$ cat src/rtl/data_memory_arb_pkg.sv
// Shared types and constants for the two-port data memory arbiter.
package data_memory_arb_pkg;

  typedef enum logic [1:0] {
    IDLE = 2'd0,
    OWN0 = 2'd1,
    OWN1 = 2'd2
  } arb_state_t;

  localparam logic PORT0 = 1'b0;
  localparam logic PORT1 = 1'b1;

  localparam int DEF_ADDR_W    = 10;
  localparam int DEF_DATA_W    = 8;
  localparam int DEF_MAX_BURST = 4;

endpackage

$ cat src/rtl/data_memory_port_mux.sv
// Owner select onto the memory address/write-enable/write-data inputs, and routing of
// the read return to the port whose read tag is set. Purely combinational.
module data_memory_port_mux
  import data_memory_arb_pkg::*;
#(
  parameter int ADDR_W = DEF_ADDR_W,
  parameter int DATA_W = DEF_DATA_W
) (
  input  arb_state_t        state,
  input  logic              req0,
  input  logic              req1,
  input  logic              write_en0,
  input  logic              write_en1,
  input  logic [ADDR_W-1:0] addr0,
  input  logic [ADDR_W-1:0] addr1,
  input  logic [DATA_W-1:0] data0,
  input  logic [DATA_W-1:0] data1,
  input  logic              rtag0,
  input  logic              rtag1,
  input  logic [DATA_W-1:0] mem_rdata,
  output logic              gnt0,
  output logic              gnt1,
  output logic [ADDR_W-1:0] mem_addr,
  output logic              mem_write_en,
  output logic [DATA_W-1:0] mem_wdata,
  output logic              rvalid0,
  output logic              rvalid1,
  output logic [DATA_W-1:0] rdata
);

  always_comb begin
    gnt0         = (state == OWN0) && req0;
    gnt1         = (state == OWN1) && req1;
    mem_addr     = '0;
    mem_write_en = 1'b0;
    mem_wdata    = '0;
    // An owner whose request is low drives nothing, so the memory sees an idle cycle.
    if (gnt0) begin
      mem_addr     = addr0;
      mem_write_en = write_en0;
      mem_wdata    = data0;
    end else if (gnt1) begin
      mem_addr     = addr1;
      mem_write_en = write_en1;
      mem_wdata    = data1;
    end
  end

  assign rvalid0 = rtag0;
  assign rvalid1 = rtag1;
  assign rdata   = (rtag0 || rtag1) ? mem_rdata : '0;

endmodule

$ cat src/rtl/data_memory_arbiter.sv
// Shares the single-port data_memory between port 0 (LSU) and port 1 (DMA); reads return one cycle after the beat.
// Define DATA_MEMORY_ARB_ROUND_ROBIN_EN for last-owner tie-break and MAX_BURST limiting; otherwise fixed priority to port 0.
module data_memory_arbiter
  import data_memory_arb_pkg::*;
#(
  parameter int ADDR_W    = DEF_ADDR_W,
  parameter int DATA_W    = DEF_DATA_W,
  parameter int MAX_BURST = DEF_MAX_BURST
) (
  input  logic              clk,
  input  logic              reset,
  input  logic              in_req0,
  input  logic              in_req1,
  input  logic              in_write_en0,
  input  logic              in_write_en1,
  input  logic [ADDR_W-1:0] in_addr0,
  input  logic [ADDR_W-1:0] in_addr1,
  input  logic [DATA_W-1:0] in_data0,
  input  logic [DATA_W-1:0] in_data1,
  output logic              out_gnt0,
  output logic              out_gnt1,
  output logic              out_rvalid0,
  output logic              out_rvalid1,
  output logic [DATA_W-1:0] out_rdata,
  output logic [ADDR_W-1:0] out_mem_addr,
  output logic              out_mem_write_en,
  output logic [DATA_W-1:0] out_mem_data,
  input  logic [DATA_W-1:0] in_mem_data
);

  if (MAX_BURST < 1) begin : g_bad_burst
    $error("data_memory_arbiter: MAX_BURST must be at least 1");
  end

  arb_state_t state, state_nxt;
  arb_state_t tie_state;
  logic       burst_end;
  logic       gnt0, gnt1;
  logic       rtag0, rtag1;

`ifdef DATA_MEMORY_ARB_ROUND_ROBIN_EN
  localparam int CNT_W = (MAX_BURST > 1) ? $clog2(MAX_BURST) : 1;
  localparam logic [CNT_W-1:0] CNT_LAST = CNT_W'(MAX_BURST - 1);

  logic [CNT_W-1:0] cnt;
  logic             last_owner;
  logic             beat;

  assign beat      = gnt0 | gnt1;
  assign burst_end = (cnt == CNT_LAST);
  assign tie_state = (last_owner == PORT0) ? OWN1 : OWN0;

  // Counter wraps while the other port is idle so the owner keeps streaming.
  always_ff @(posedge clk or posedge reset) begin
    if (reset) begin
      cnt        <= '0;
      last_owner <= PORT1;
    end else begin
      if (state_nxt != state) begin
        cnt <= '0;
      end else if (beat) begin
        cnt <= burst_end ? '0 : cnt + 1'b1;
      end
      if (state_nxt != state && state_nxt == OWN0) begin
        last_owner <= PORT0;
      end else if (state_nxt != state && state_nxt == OWN1) begin
        last_owner <= PORT1;
      end
    end
  end
`else
  assign burst_end = 1'b0;
  assign tie_state = OWN0;
`endif

  always_ff @(posedge clk or posedge reset) begin
    if (reset) begin
      state <= IDLE;
      rtag0 <= 1'b0;
      rtag1 <= 1'b0;
    end else begin
      state <= state_nxt;
      rtag0 <= gnt0 & ~in_write_en0;
      rtag1 <= gnt1 & ~in_write_en1;
    end
  end

  always_comb begin
    state_nxt = state;
    case (state)
      IDLE: begin
        if (in_req0 && in_req1) state_nxt = tie_state;
        else if (in_req0)       state_nxt = OWN0;
        else if (in_req1)       state_nxt = OWN1;
      end
      OWN0: begin
        if (!in_req0)                  state_nxt = in_req1 ? OWN1 : IDLE;
        else if (burst_end && in_req1) state_nxt = OWN1;
      end
      OWN1: begin
        if (!in_req1)                  state_nxt = in_req0 ? OWN0 : IDLE;
        else if (burst_end && in_req0) state_nxt = OWN0;
      end
      default: state_nxt = IDLE;
    endcase
  end

  data_memory_port_mux #(
    .ADDR_W(ADDR_W),
    .DATA_W(DATA_W)
  ) u_port_mux (
    .state        (state),
    .req0         (in_req0),
    .req1         (in_req1),
    .write_en0    (in_write_en0),
    .write_en1    (in_write_en1),
    .addr0        (in_addr0),
    .addr1        (in_addr1),
    .data0        (in_data0),
    .data1        (in_data1),
    .rtag0        (rtag0),
    .rtag1        (rtag1),
    .mem_rdata    (in_mem_data),
    .gnt0         (gnt0),
    .gnt1         (gnt1),
    .mem_addr     (out_mem_addr),
    .mem_write_en (out_mem_write_en),
    .mem_wdata    (out_mem_data),
    .rvalid0      (out_rvalid0),
    .rvalid1      (out_rvalid1),
    .rdata        (out_rdata)
  );

  assign out_gnt0 = gnt0;
  assign out_gnt1 = gnt1;

endmodule

$ cat config.mk
export PLATFORM = ihp-sg13g2
export DESIGN_NAME = data_memory_arbiter
export DESIGN_NICKNAME = d
export VERILOG_FILES = /design/src/rtl/data_memory_arb_pkg.sv /design/src/rtl/data_memory_port_mux.sv /design/src/rtl/data_memory_arbiter.sv
export SDC_FILE = /design/constraint.sdc
export NUM_CORES = 1
export LEC_CHECK = 0
export CAP_MARGIN = 15
export CORE_AREA = 20 20 83 86
export DETAILED_ROUTE_END_ITERATION = 7
export DIE_AREA = 0 0 103 106
export DONT_BUFFER_PORTS = 1
export GPL_ROUTABILITY_DRIVEN = 0
export PLACE_DENSITY = 0.35
export SLEW_MARGIN = 30
export SYNTH_ARGS = -nofsm -noshare
export SYNTH_HDL_FRONTEND = slang
export SYNTH_SLANG_ARGS = --single-unit
$ cat constraint.sdc
create_clock -name clk -period 1.6 [get_ports clk]
set_input_delay 0.32 -clock clk [delete_from_list [all_inputs] [get_ports clk]]
set_output_delay 0.32 -clock clk [all_outputs]
set_load 0.05 [all_outputs]
---- After elaboration in Yosys (flattened, before gate mapping) ----
Cells that the tools add are included.
cells by class
  $add $sub $neg .......................... 0
  multiply operators ...................... 0
  div/mod/pow operators ................... 0
  order comparisons ....................... 0
  equal/unequal tests ..................... 5
  shift operators ......................... 0
  multiplexer cells ....................... 15
  bitwise gates (word level) .............. 4
  reductions and logical operators ........ 6
operators by type and width
  kind                                                                    number
  8-bit 2-to-1 mux                                                        3
  10-bit 2-to-1 mux                                                       2
  2-bit 2-to-1 mux                                                        6
  2-bit one-hot mux with 3 select lines                                   1
  2-bit != test (second input constant)                                   2
  4-bit != test (second input constant)                                   1
  1-bit logical AND                                                       3
  1-bit 2-to-1 mux                                                        3
  3-bit AND reduction                                                     1
  1-bit bitwise AND                                                       2
  2-bit by 1-bit equality test with 1-bit output (second input constant)  1
  2-bit equality test (second input constant)                             1
  2-bit zero test                                                         1
  1-bit inverter                                                          2
  1-bit logical OR                                                        1
storage, ports and cells
  register bits after elaboration ......... 4
  bits in latches ......................... 0
  memory bits (writable) .................. 0
  bits in read-only memories .............. 0
  word-level logic and storage cells ...... 33
  memories kept ........................... 0

---- Depth between registers and ports, before layout ----
Gate-level depths: netlist of the first run.
  depth in word-level cells ............... 4
  gate-level depth with buffers ........... 4
  gate-level depth less buffers ........... 3

---- Cells and area by module ----
From an unflattened synthesis of the first run, not the netlist that was laid out.
unflattened totals
  cells, all modules ...................... 92
  area total of the unflattened synthesis .. 1074.1 µm²
by module, submodules not included
  module                instances  cells each  area each (µm²)  seq. area each (µm²)
  data_memory_port_mux  1          81          805.6            0.0
  data_memory_arbiter   1          11          268.5            196.0

---- Worst setup path after synthesis of the first run ----
Ideal clock, no wire load.
  path type ............................... input to output
  start ................................... in in_req1
  end ..................................... out out_mem_addr[0]
  arrival time ............................ 1000 ps
  required time ........................... 1280 ps
  slack ................................... 280 ps
  cell stages on the path ................. 4
  path buffers ............................ 1
  path through ............................ and2_2 > buf_2 > nand2_1 > o21ai_1
on the way
  word-level cells in the longest chain between the ends .. 3
RTL lines
  item               RTL line                    source
  from (decl)        data_memory_arbiter.sv:13   input logic in_req1,
  1-bit logical AND  data_memory_port_mux.sv:33  gnt1 = (state == OWN1) && req1;
  10-bit 2-to-1 mux  data_memory_port_mux.sv:42  end else if (gnt1) begin
  10-bit 2-to-1 mux  data_memory_port_mux.sv:38  if (gnt0) begin
  to (decl)          data_memory_arbiter.sv:25   output logic [ADDR_W-1:0] out_mem_addr,
Every way passes these cells.

---- Final worst setup path of the first run ----
  start ................................... reg state[1]
  end ..................................... out out_mem_addr[3]
on the way
  word-level cells in the longest chain between the ends .. 4
RTL lines
  item                    RTL line                    source
  from (decl)             data_memory_arbiter.sv:35   arb_state_t state, state_nxt;
  from (signal assigned)  data_memory_arbiter.sv:82   state <= state_nxt;
  2-bit equality test     data_memory_port_mux.sv:33
  1-bit logical AND       data_memory_port_mux.sv:33
  10-bit 2-to-1 mux       data_memory_port_mux.sv:42
  10-bit 2-to-1 mux (*)   data_memory_port_mux.sv:38
Every way passes the cells marked *; elsewhere a longest branch is shown, timed or not.

==> impl_metrics.tcl, run 1 <==
set metrics [dict create \
    hp-class "input pin to flop" \
    cp_data_arrival_time_ns 1.04 \
    die_x_um 103 \
    wl_um 3810 \
    setup_viol 0 \
    path_clk_slew_ns 0.03 \
    syn-num-nets 140 \
    end_kind "output port" \
    cts_resized 0 \
    avgRoutedWirePerCell_um 30.7 \
    slowest_delay_ns 0.21 \
    fin_area_um2 1330 \
    floorplan.die_area_um2 10900 \
    period_needed_ns 1.36 \
    fin_util_pct 35.2 \
    r2r-end "rtag0" \
    ant_nets 0 \
    cts_buffers 3 \
    antenna_cells 0 \
    vdd_drop_max_mv 0.635 \
    r2r_setup_slack_ns 0.62 \
    post-cts-setup-buffers 0 \
    postPlaceCellArea_um2 1300 \
    drv_cap 0 \
    final_cell_mix "buf_1, o21ai_1, nand3_1, nand2_1, buf_2" \
    netlist_instances 90 \
    tap_cells 0 \
    max_freq_ghz 0.734 \
    synth.area.top_cells "dfrbpq_1, o21ai_1, nand3_1" \
    slew_viol_final 0 \
    overflow 0 \
    synth_area_per_cell_um2 10.6 \
    layout_commonest_cell "buf_1" \
    grt.metal2_usage_pct 11.2 \
    fin_tns_setup_ns 0 \
    p_sw_w 0.000140 \
    synth_area_um2 958 \
    clock_latency_ns 0.13 \
    cts_htree_levels 1 \
    ctsHoldBuffers 0 \
    holdPathEnd "rtag1" \
    dr.pass1.iters 4 \
    worstHoldStart "in_write_en1" \
    combPwrFrac_pct 44.9 \
    seq_area_frac_synth_pct 20.5 \
    clkSinkCount 4 \
    vias 675 \
    vias_per_cell 5.44 \
    synth_top_area_cell "dfrbpq_1" \
    leakage_nw 158 \
    cts_tree "built" \
    tightestPinTransition_ns 0.272 \
    finalCritPeriodShare_pct 85.1 \
    finClkSkew_ns 0.000405 \
    slew_headroom_pct 89.1 \
    place.port_buffers 0 \
    clockRootBuffer "buf_2" \
    crit_slowest_cell "dfrbpq_1" \
    r2r-start "state[0]" \
    start_util_pct 25.4 \
    r2r.worst_path.cells 3 \
    pin_count 81 \
    yosysWarnings 1 \
    crit_fanout 8 \
    critPathLaunchType "flop" \
    hpwl_um 3480 \
    drv_fanout 0 \
    status "finished, final reports clean" \
    grt_pass1_wl_um 5480 \
    antenna_found_initial 0 \
    hold_violations 0 \
    ys_types 14 \
    clockPowerShare_pct 15.6 \
    rsz0062_at_grt "false" \
    route.detailed.drc 0 \
    area_growth_pct 38.6 \
    grtUsageTotal_pct 4.82 \
    nets 176 \
    path_cells "and2_2 > buf_1 > nand2_1 > o21ai_1 > buf_8" \
    coreArea_um2 3770 \
    holdPathStages 1 \
    grt-busiest-layer "Metal2" \
    swShare_pct 37.3 \
    internal_power_w 0.000235 \
    die_h_um 106 \
    ys_seq_elements 4 \
    pwr_density_cell_nw_per_um2 282 \
    cts_buffer_depth 2 \
    drive_gt1_share_pct 18.5 \
    grt_use_metal3_pct 8.46 \
    grt_pass1_vias 699 \
    path_class "flop to output port" \
    drtIter0Drc 9 \
    grt_max_degree 9 \
    sequentialPowerShare_pct 39.5 \
    yosysTopAreaCellShare_pct 20.5 \
    row_count 16 \
    grt_util_metal4_pct 0 \
    cp.required_ns 1.28 \
]
-- routing by layer --
| layer | wire length, um | part of all wire [%] |
|---|---|---|
| Metal5 | 0 | 0 |
| Metal4 | 5 | 0.13 |
| Metal3 | 1960 | 51 |
| Metal2 | 1850 | 48 |
-- registers in the layout, summed over array words and instances, names as in the netlist --
register / flops
state: 2
rtag0: 1
rtag1: 1
-- kinds of logic after synthesis --
family	after synthesis	synth area share, %
compound gates	21	19.9
flops	4	20.5
buf+inv	10	10.4
simple gates	55	49.2
-- synthesized netlist by cell type --
cell,n
a21oi_1,1
nor2b_1,10
and2_1,3
and2_2,1
buf_2,7
nor2b_2,2
dfrbpq_1,4
buf_1,1
nor2_1,1
o21ai_1,20
inv_1,1
nand2_1,19
nand3_1,19
buf_8,1
-- critical path: cells and delay by family, from the launching register on --
kind                   cells  cell delay [ns]
buffers and inverters      2             0.31
AND/OR/NAND/NOR            2             0.24
flip-flops                 1             0.21
AO/OA/AOI/OAI              1             0.14
-- power by group through the flow --
stage               logic (W)  clock network [W]  registers [W]
CTS                  0.000170          0.0000597       0.000148
detailed placement   0.000170                  0       0.000150
floorplan            0.000121                  0       0.000146
global placement     0.000168                  0       0.000150
global route         0.000180          0.0000632       0.000149
finish               0.000168          0.0000583       0.000148
-- worst max path at each step --
stage | depth (start not counted) | slack [ns] | to | from
floorplan | 4 | 0.28 | out_mem_addr[0] | in_req1
global placement | 5 | 0.29 | out_mem_addr[0] | in_req0
detailed placement | 5 | 0.26 | out_mem_addr[0] | in_req0
CTS | 5 | 0.22 | out_mem_addr[3] | state[1]
global route | 5 | 0.12 | out_mem_addr[3] | state[1]
finish | 5 | 0.24 | out_mem_addr[3] | state[1]
-- area by class of cell --
type,instances,area [um^2]
inverter,1,5.44
sequential,4,196
clock buffer,3,27.2
multi-input combinational,76,662
timing repair buffer,40,437
fill,276,2450
-- per-stage QoR --
stage	power [W]	hold WS [ns]	std cells	worst slack, ns
2_1_floorplan	0.000267	0.341	90	0.280
5_1_grt	0.000393	0.231	124	0.117
3_5_place_dp	0.000320	0.371	121	0.262
4_1_cts	0.000378	0.235	124	0.216
3_3_place_gp	0.000318	0.369	121	0.286
6_report	0.000374	0.237	124	0.239
Note: power is estimated with default switching activity, not from simulation.
==> inputs of run 2 (changes only) <==
Settings changed: PLACE_DENSITY 0.35 to default, PLACE_DENSITY_LB_ADDON from default to 0.2.
Clock period 1.6 ns to 1.1 ns, I/O delays scaled along.
==> impl_metrics.tcl, run 2 (synthesis results as in run 1) <==
set metrics [dict create \
    drtIter0Drc 32 \
    leakage_nw 148 \
    layout.cells.non_filler 131 \
    wl_um 4010 \
    multi_input_area_um2 662 \
    fin_tns_setup_ns -0.0988 \
    p_sw_w 0.000214 \
    clkSinkCount 4 \
    cts_tree "built" \
    crit_fanout 5 \
    antenna_found_initial 0 \
    cp_data_arrival_time_ns 0.90 \
    failed_checks "setup timing" \
    dp.cells 126 \
    hpwl_um 3690 \
    route.detailed.drc 0 \
    internal_power_w 0.000402 \
    tightestPinTransition_ns 0.272 \
    overflow 0 \
    regMostFlops "state" \
    grt_pass1_vias 728 \
    cts_buffers 3 \
    place.port_buffers 0 \
    setup_ws_ns -0.0187 \
    coreArea_um2 3770 \
    path_class "flop to output port" \
    grtUsageTotal_pct 4.92 \
    slowest_delay_ns 0.18 \
    combPwrFrac_pct 52.1 \
    wl_metal2_um 2360 \
    clock_latency_ns 0.13 \
    layout_commonest_cell "buf_8" \
    hp-class "input pin to flop" \
    path_clk_slew_ns 0.03 \
    clockPowerShare_pct 13.8 \
    largest_reg_flops 2 \
    antenna_cells 0 \
    cp.required_ns 0.88 \
    die_x_um 103 \
    ant_nets 0 \
    path_cells "buf_2 > nor2b_2 > buf_2 > nand3_1 > o21ai_1 > buf_8" \
    start_util_pct 25.4 \
    grt_pass1_wl_um 5610 \
    critPathLaunchType "flop" \
    vias 677 \
    metal4WireLength_um 40 \
    cts_buffer_depth 2 \
    vdd_drop_max_mv 1.98 \
    max_freq_ghz 0.894 \
    crit_slowest_cell "dfrbpq_1" \
    avgRoutedWirePerCell_um 30.6 \
    cpMostUsedCell "buf_2" \
    rsz0062_at_grt "true" \
    final_cell_mix "buf_8, o21ai_1, nand3_1, nand2_1" \
    status "finished with violations" \
    grt_max_degree 9 \
    sequentialPowerShare_pct 34.1 \
    reg_top3 "state: 2 flops, rtag0: 1 flops, rtag1: 1 flops" \
    die_h_um 106 \
    vias_per_cell 5.17 \
    register_area_um2 196 \
    post-place-ws_ns 0.0443 \
    slew_headroom_pct 89.2 \
    finalCritPeriodShare_pct 102 \
    pwr_density_cell_nw_per_um2 364 \
    swShare_pct 34.7 \
    pin_count 81 \
    tap_cells 0 \
    row_count 16 \
    nets 183 \
    setup_viol 8 \
    floorplan.die_area_um2 10900 \
    wl_metal3_um 1610 \
    end_kind "output port" \
    drv_fanout 0 \
    dr.pass1.iters 4 \
    finClkSkew_ns 0.000431 \
    hold_violations 0 \
    area_growth_pct 76.3 \
    drv_cap 0 \
    period_needed_ns 1.12 \
    clockRootBuffer "buf_2" \
    cts_htree_levels 1 \
    drive_gt1_share_pct 33.6 \
    r2r_setup_slack_ns 0.31 \
    nFillCells 247 \
    slew_viol_final 0 \
]
## run 2: cell types whose count changed in the layout (fill, tap and decap cells not counted), sizes merged
cell	change
buf	+7
## run 2: worst paths after layout
| path | from | end | cells after the start |
|---|---|---|---|
| setup / recovery | state[1] | out_mem_addr[1] | 6 |
| hold / removal | in_write_en0 | rtag0 | 1 |
| setup reg to reg | state[1] | rtag0 | 5 |
| hold reg to reg | state[1] | state[0] | 4 |
| max in group asynchronous | reset | state[1] | 1 |
| min in group asynchronous | reset | rtag0 | 1 |
## run 2: stage by stage
stage | instance area [um^2] | total power (W) | hold slack [ns] | util, %
5_1_grt | 1690 | 0.000643 | 0.128 | 44.8
4_1_cts | 1690 | 0.000620 | 0.135 | 44.7
3_3_place_gp | 1600 | 0.000516 | 0.275 | 42.4
6_report | 1690 | 0.000616 | 0.137 | 44.8
2_1_floorplan | 973 | 0.000392 | 0.273 | -
3_5_place_dp | 1600 | 0.000520 | 0.277 | 42.4
## run 2: final cells by class
class,instances,share of cell area [%]
multi-input combinational,76,39.2
inverter,1,0.322
timing repair buffer,47,47.3
clock buffer,3,1.61
sequential,4,11.6
## run 2: metal layers
metal | vias up | GRT usage [%] | share of wire, %
Metal2 | 284 | 13.7 | 59
Metal1 | 387 | - | -
Metal5 | - | 0 | 0
Metal3 | 6 | 6.98 | 40
Metal4 | 0 | 0 | 1.0
## run 2: power groups by stage
stage	combinational [W]	clock, W	sequential [W]
after global routing	0.000338	0.0000943	0.000211
after floorplan	0.000179	0	0.000213
after detailed placement	0.000309	0	0.000211
after global placement	0.000304	0	0.000212
after CTS	0.000322	0.0000874	0.000210
final	0.000321	0.0000851	0.000210
## run 2: what timing repair did
action | in CTS | in global routing
setup buffers | 2 | 0
resized for setup | 9 | 2
hold buffers | 0 | 0
pin swaps | 21 | 1
setup endpoints to repair | 19 | 19
## run 2: critical path: cells and delay by family, from the launching register on
kind	cells	cell delay [ns]
flops	1	0.18
buf+inv	3	0.33
simple gates	2	0.19
compound gates	1	0.08
==> inputs of run 3 (changes only) <==
Clock period 1.1 ns to 0.92 ns, I/O delays scaled along.
==> impl_metrics.tcl, run 3 (synthesis results as in run 1) <==
set metrics [dict create \
    register_area_um2 200 \
    antenna_cells 0 \
    max_freq_ghz 0.935 \
    setup_viol 21 \
    setup_ws_ns -0.150 \
    clockRootBuffer "buf_2" \
    fin_util_pct 50.3 \
    hold_slack_ns 0.0938 \
    tightestPinTransition_ns 0.225 \
    regMostFlops "state" \
    grt_max_degree 9 \
    cp.required_ns 0.74 \
    start_util_pct 25.4 \
    drv_cap 0 \
    cts_tree "built" \
    leakage_nw 143 \
    pin_count 81 \
    nets 183 \
    pwr_density_cell_nw_per_um2 420 \
    drv_fanout 0 \
    crit_buf_inv 2 \
    multi_input_area_um2 722 \
    vdd_drop_max_mv 3.56 \
    cts_buffer_depth 2 \
    row_count 16 \
    avgRoutedWirePerCell_um 31.0 \
    cts_htree_levels 1 \
    hold_violations 0 \
    end_kind "output port" \
    hpwl_um 3610 \
    dr.pass1.iters 4 \
    final_cell_mix "buf_8, o21ai_1, nand3_1, nand2_2, nor2b_1" \
    tap_cells 0 \
    slew_viol_final 0 \
    wl_um 4090 \
    slowest_delay_ns 0.19 \
    place.port_buffers 0 \
    path_delay_family "buffers and inverters" \
    clkSinkCount 4 \
    path_clk_slew_ns 0.03 \
    largest_reg_flops 2 \
    die_h_um 106 \
    coreArea_um2 3770 \
    crit_slowest_cell "dfrbpq_2" \
    period_needed_ns 1.07 \
    route.detailed.drc 0 \
    drtIter0Drc 35 \
    overflow 0 \
    path_cells "and2_2 > buf_2 > nand2_1 > o21ai_1 > buf_8" \
    reg_top3 "state: 2 flops, rtag0: 1 flops, rtag1: 1 flops" \
    grt_pass1_vias 727 \
    grt_pass1_wl_um 5720 \
    vias 683 \
    finClkSkew_ns 0.00474 \
    r2r_setup_slack_ns 0.16 \
    layout_commonest_cell "buf_8" \
    cp_data_arrival_time_ns 0.89 \
    fin_area_um2 1900 \
    grtUsageTotal_pct 5.03 \
    path_class "flop to output port" \
    die_x_um 103 \
    critPathLaunchType "flop" \
    finalCritPeriodShare_pct 116 \
    crit_fanout 4 \
    slew_headroom_pct 91.0 \
    postPlaceCellArea_um2 1720 \
    clock_latency_ns 0.14 \
    ant_nets 0 \
    antenna_found_initial 0 \
    failed_checks "setup timing" \
    drive_gt1_share_pct 48.5 \
    vias_per_cell 5.17 \
    hp-class "input pin to flop" \
    area_growth_pct 98.3 \
    cts_buffers 3 \
    floorplan.die_area_um2 10900 \
    status "finished with violations" \
    rsz0062_at_grt "true" \
    nFillCells 228 \
]
## run 3: cell count changes in the layout (fill, tap and decap cells not counted), moves of 8 or more
cell,previous run,this run
buf_4,10,2
buf_8,23,33
nand2_1,19,4
nand2_2,0,15
## run 3: area by class of cell
class	instances	share of cell area (%)
Clock buffer	4	1.81
Sequential cell	4	10.5
Inverter	1	0.287
Timing Repair Buffer	47	49.4
Multi-Input combinational cell	76	38.0
## run 3: report_power, final
part / switching, W / total (W) / internal (W)
combinational: 0.000221 / 0.000423 / 0.000203
clock: 0.0000437 / 0.000120 / 0.0000757
sequential: 0.00000646 / 0.000254 / 0.000248
## run 3: routing by layer
layer / up-vias / wire length [um] / GRT usage [%]
Metal4: 0 / 0 / 0
Metal2: 296 / 2350 / 13.6
Metal1: 387 / - / -
Metal5: - / 0 / 0
Metal3: 0 / 1740 / 7.44
## run 3: final timing paths
kind | startpoint | endpoint | cells after the start
max reg2reg | state[1] | rtag1 | 4
max | state[1] | out_mem_addr[3] | 5
max in group asynchronous | reset | state[1] | 1
min | in_write_en0 | rtag0 | 1
min reg2reg | state[1] | state[1] | 3
min in group asynchronous | reset | rtag1 | 1
## run 3: worst reg2reg max path, stage by stage (launching register included)
cell and delay (ns):
dfrbpq_2 0.19, and2_2 0.13, buf_8 0.10, nor2b_2 0.12, nor2b_1 0.10
## run 3: metrics by stage
| stage | total power, W | setup TNS [ns] | cells | setup WS (ns) |
|---|---|---|---|---|
| after global routing | 0.000833 | -3.58 | 132 | -0.205 |
| after detailed placement | 0.000648 | -0.957 | 125 | -0.0743 |
| final | 0.000797 | -2.39 | 132 | -0.150 |
| after floorplan | 0.000471 | -2.86 | 90 | -0.109 |
| after global placement | 0.000645 | -0.594 | 125 | -0.0465 |
| after CTS | 0.000801 | -3.03 | 131 | -0.174 |
## run 3: what timing repair did
item	in CTS	in global routing
setup endpoints to repair	29	21
hold buffers	0	0
setup buffers	2	1
endpoints found under the hold margin	0	0
pin swaps	26	17
resized for setup	18	4
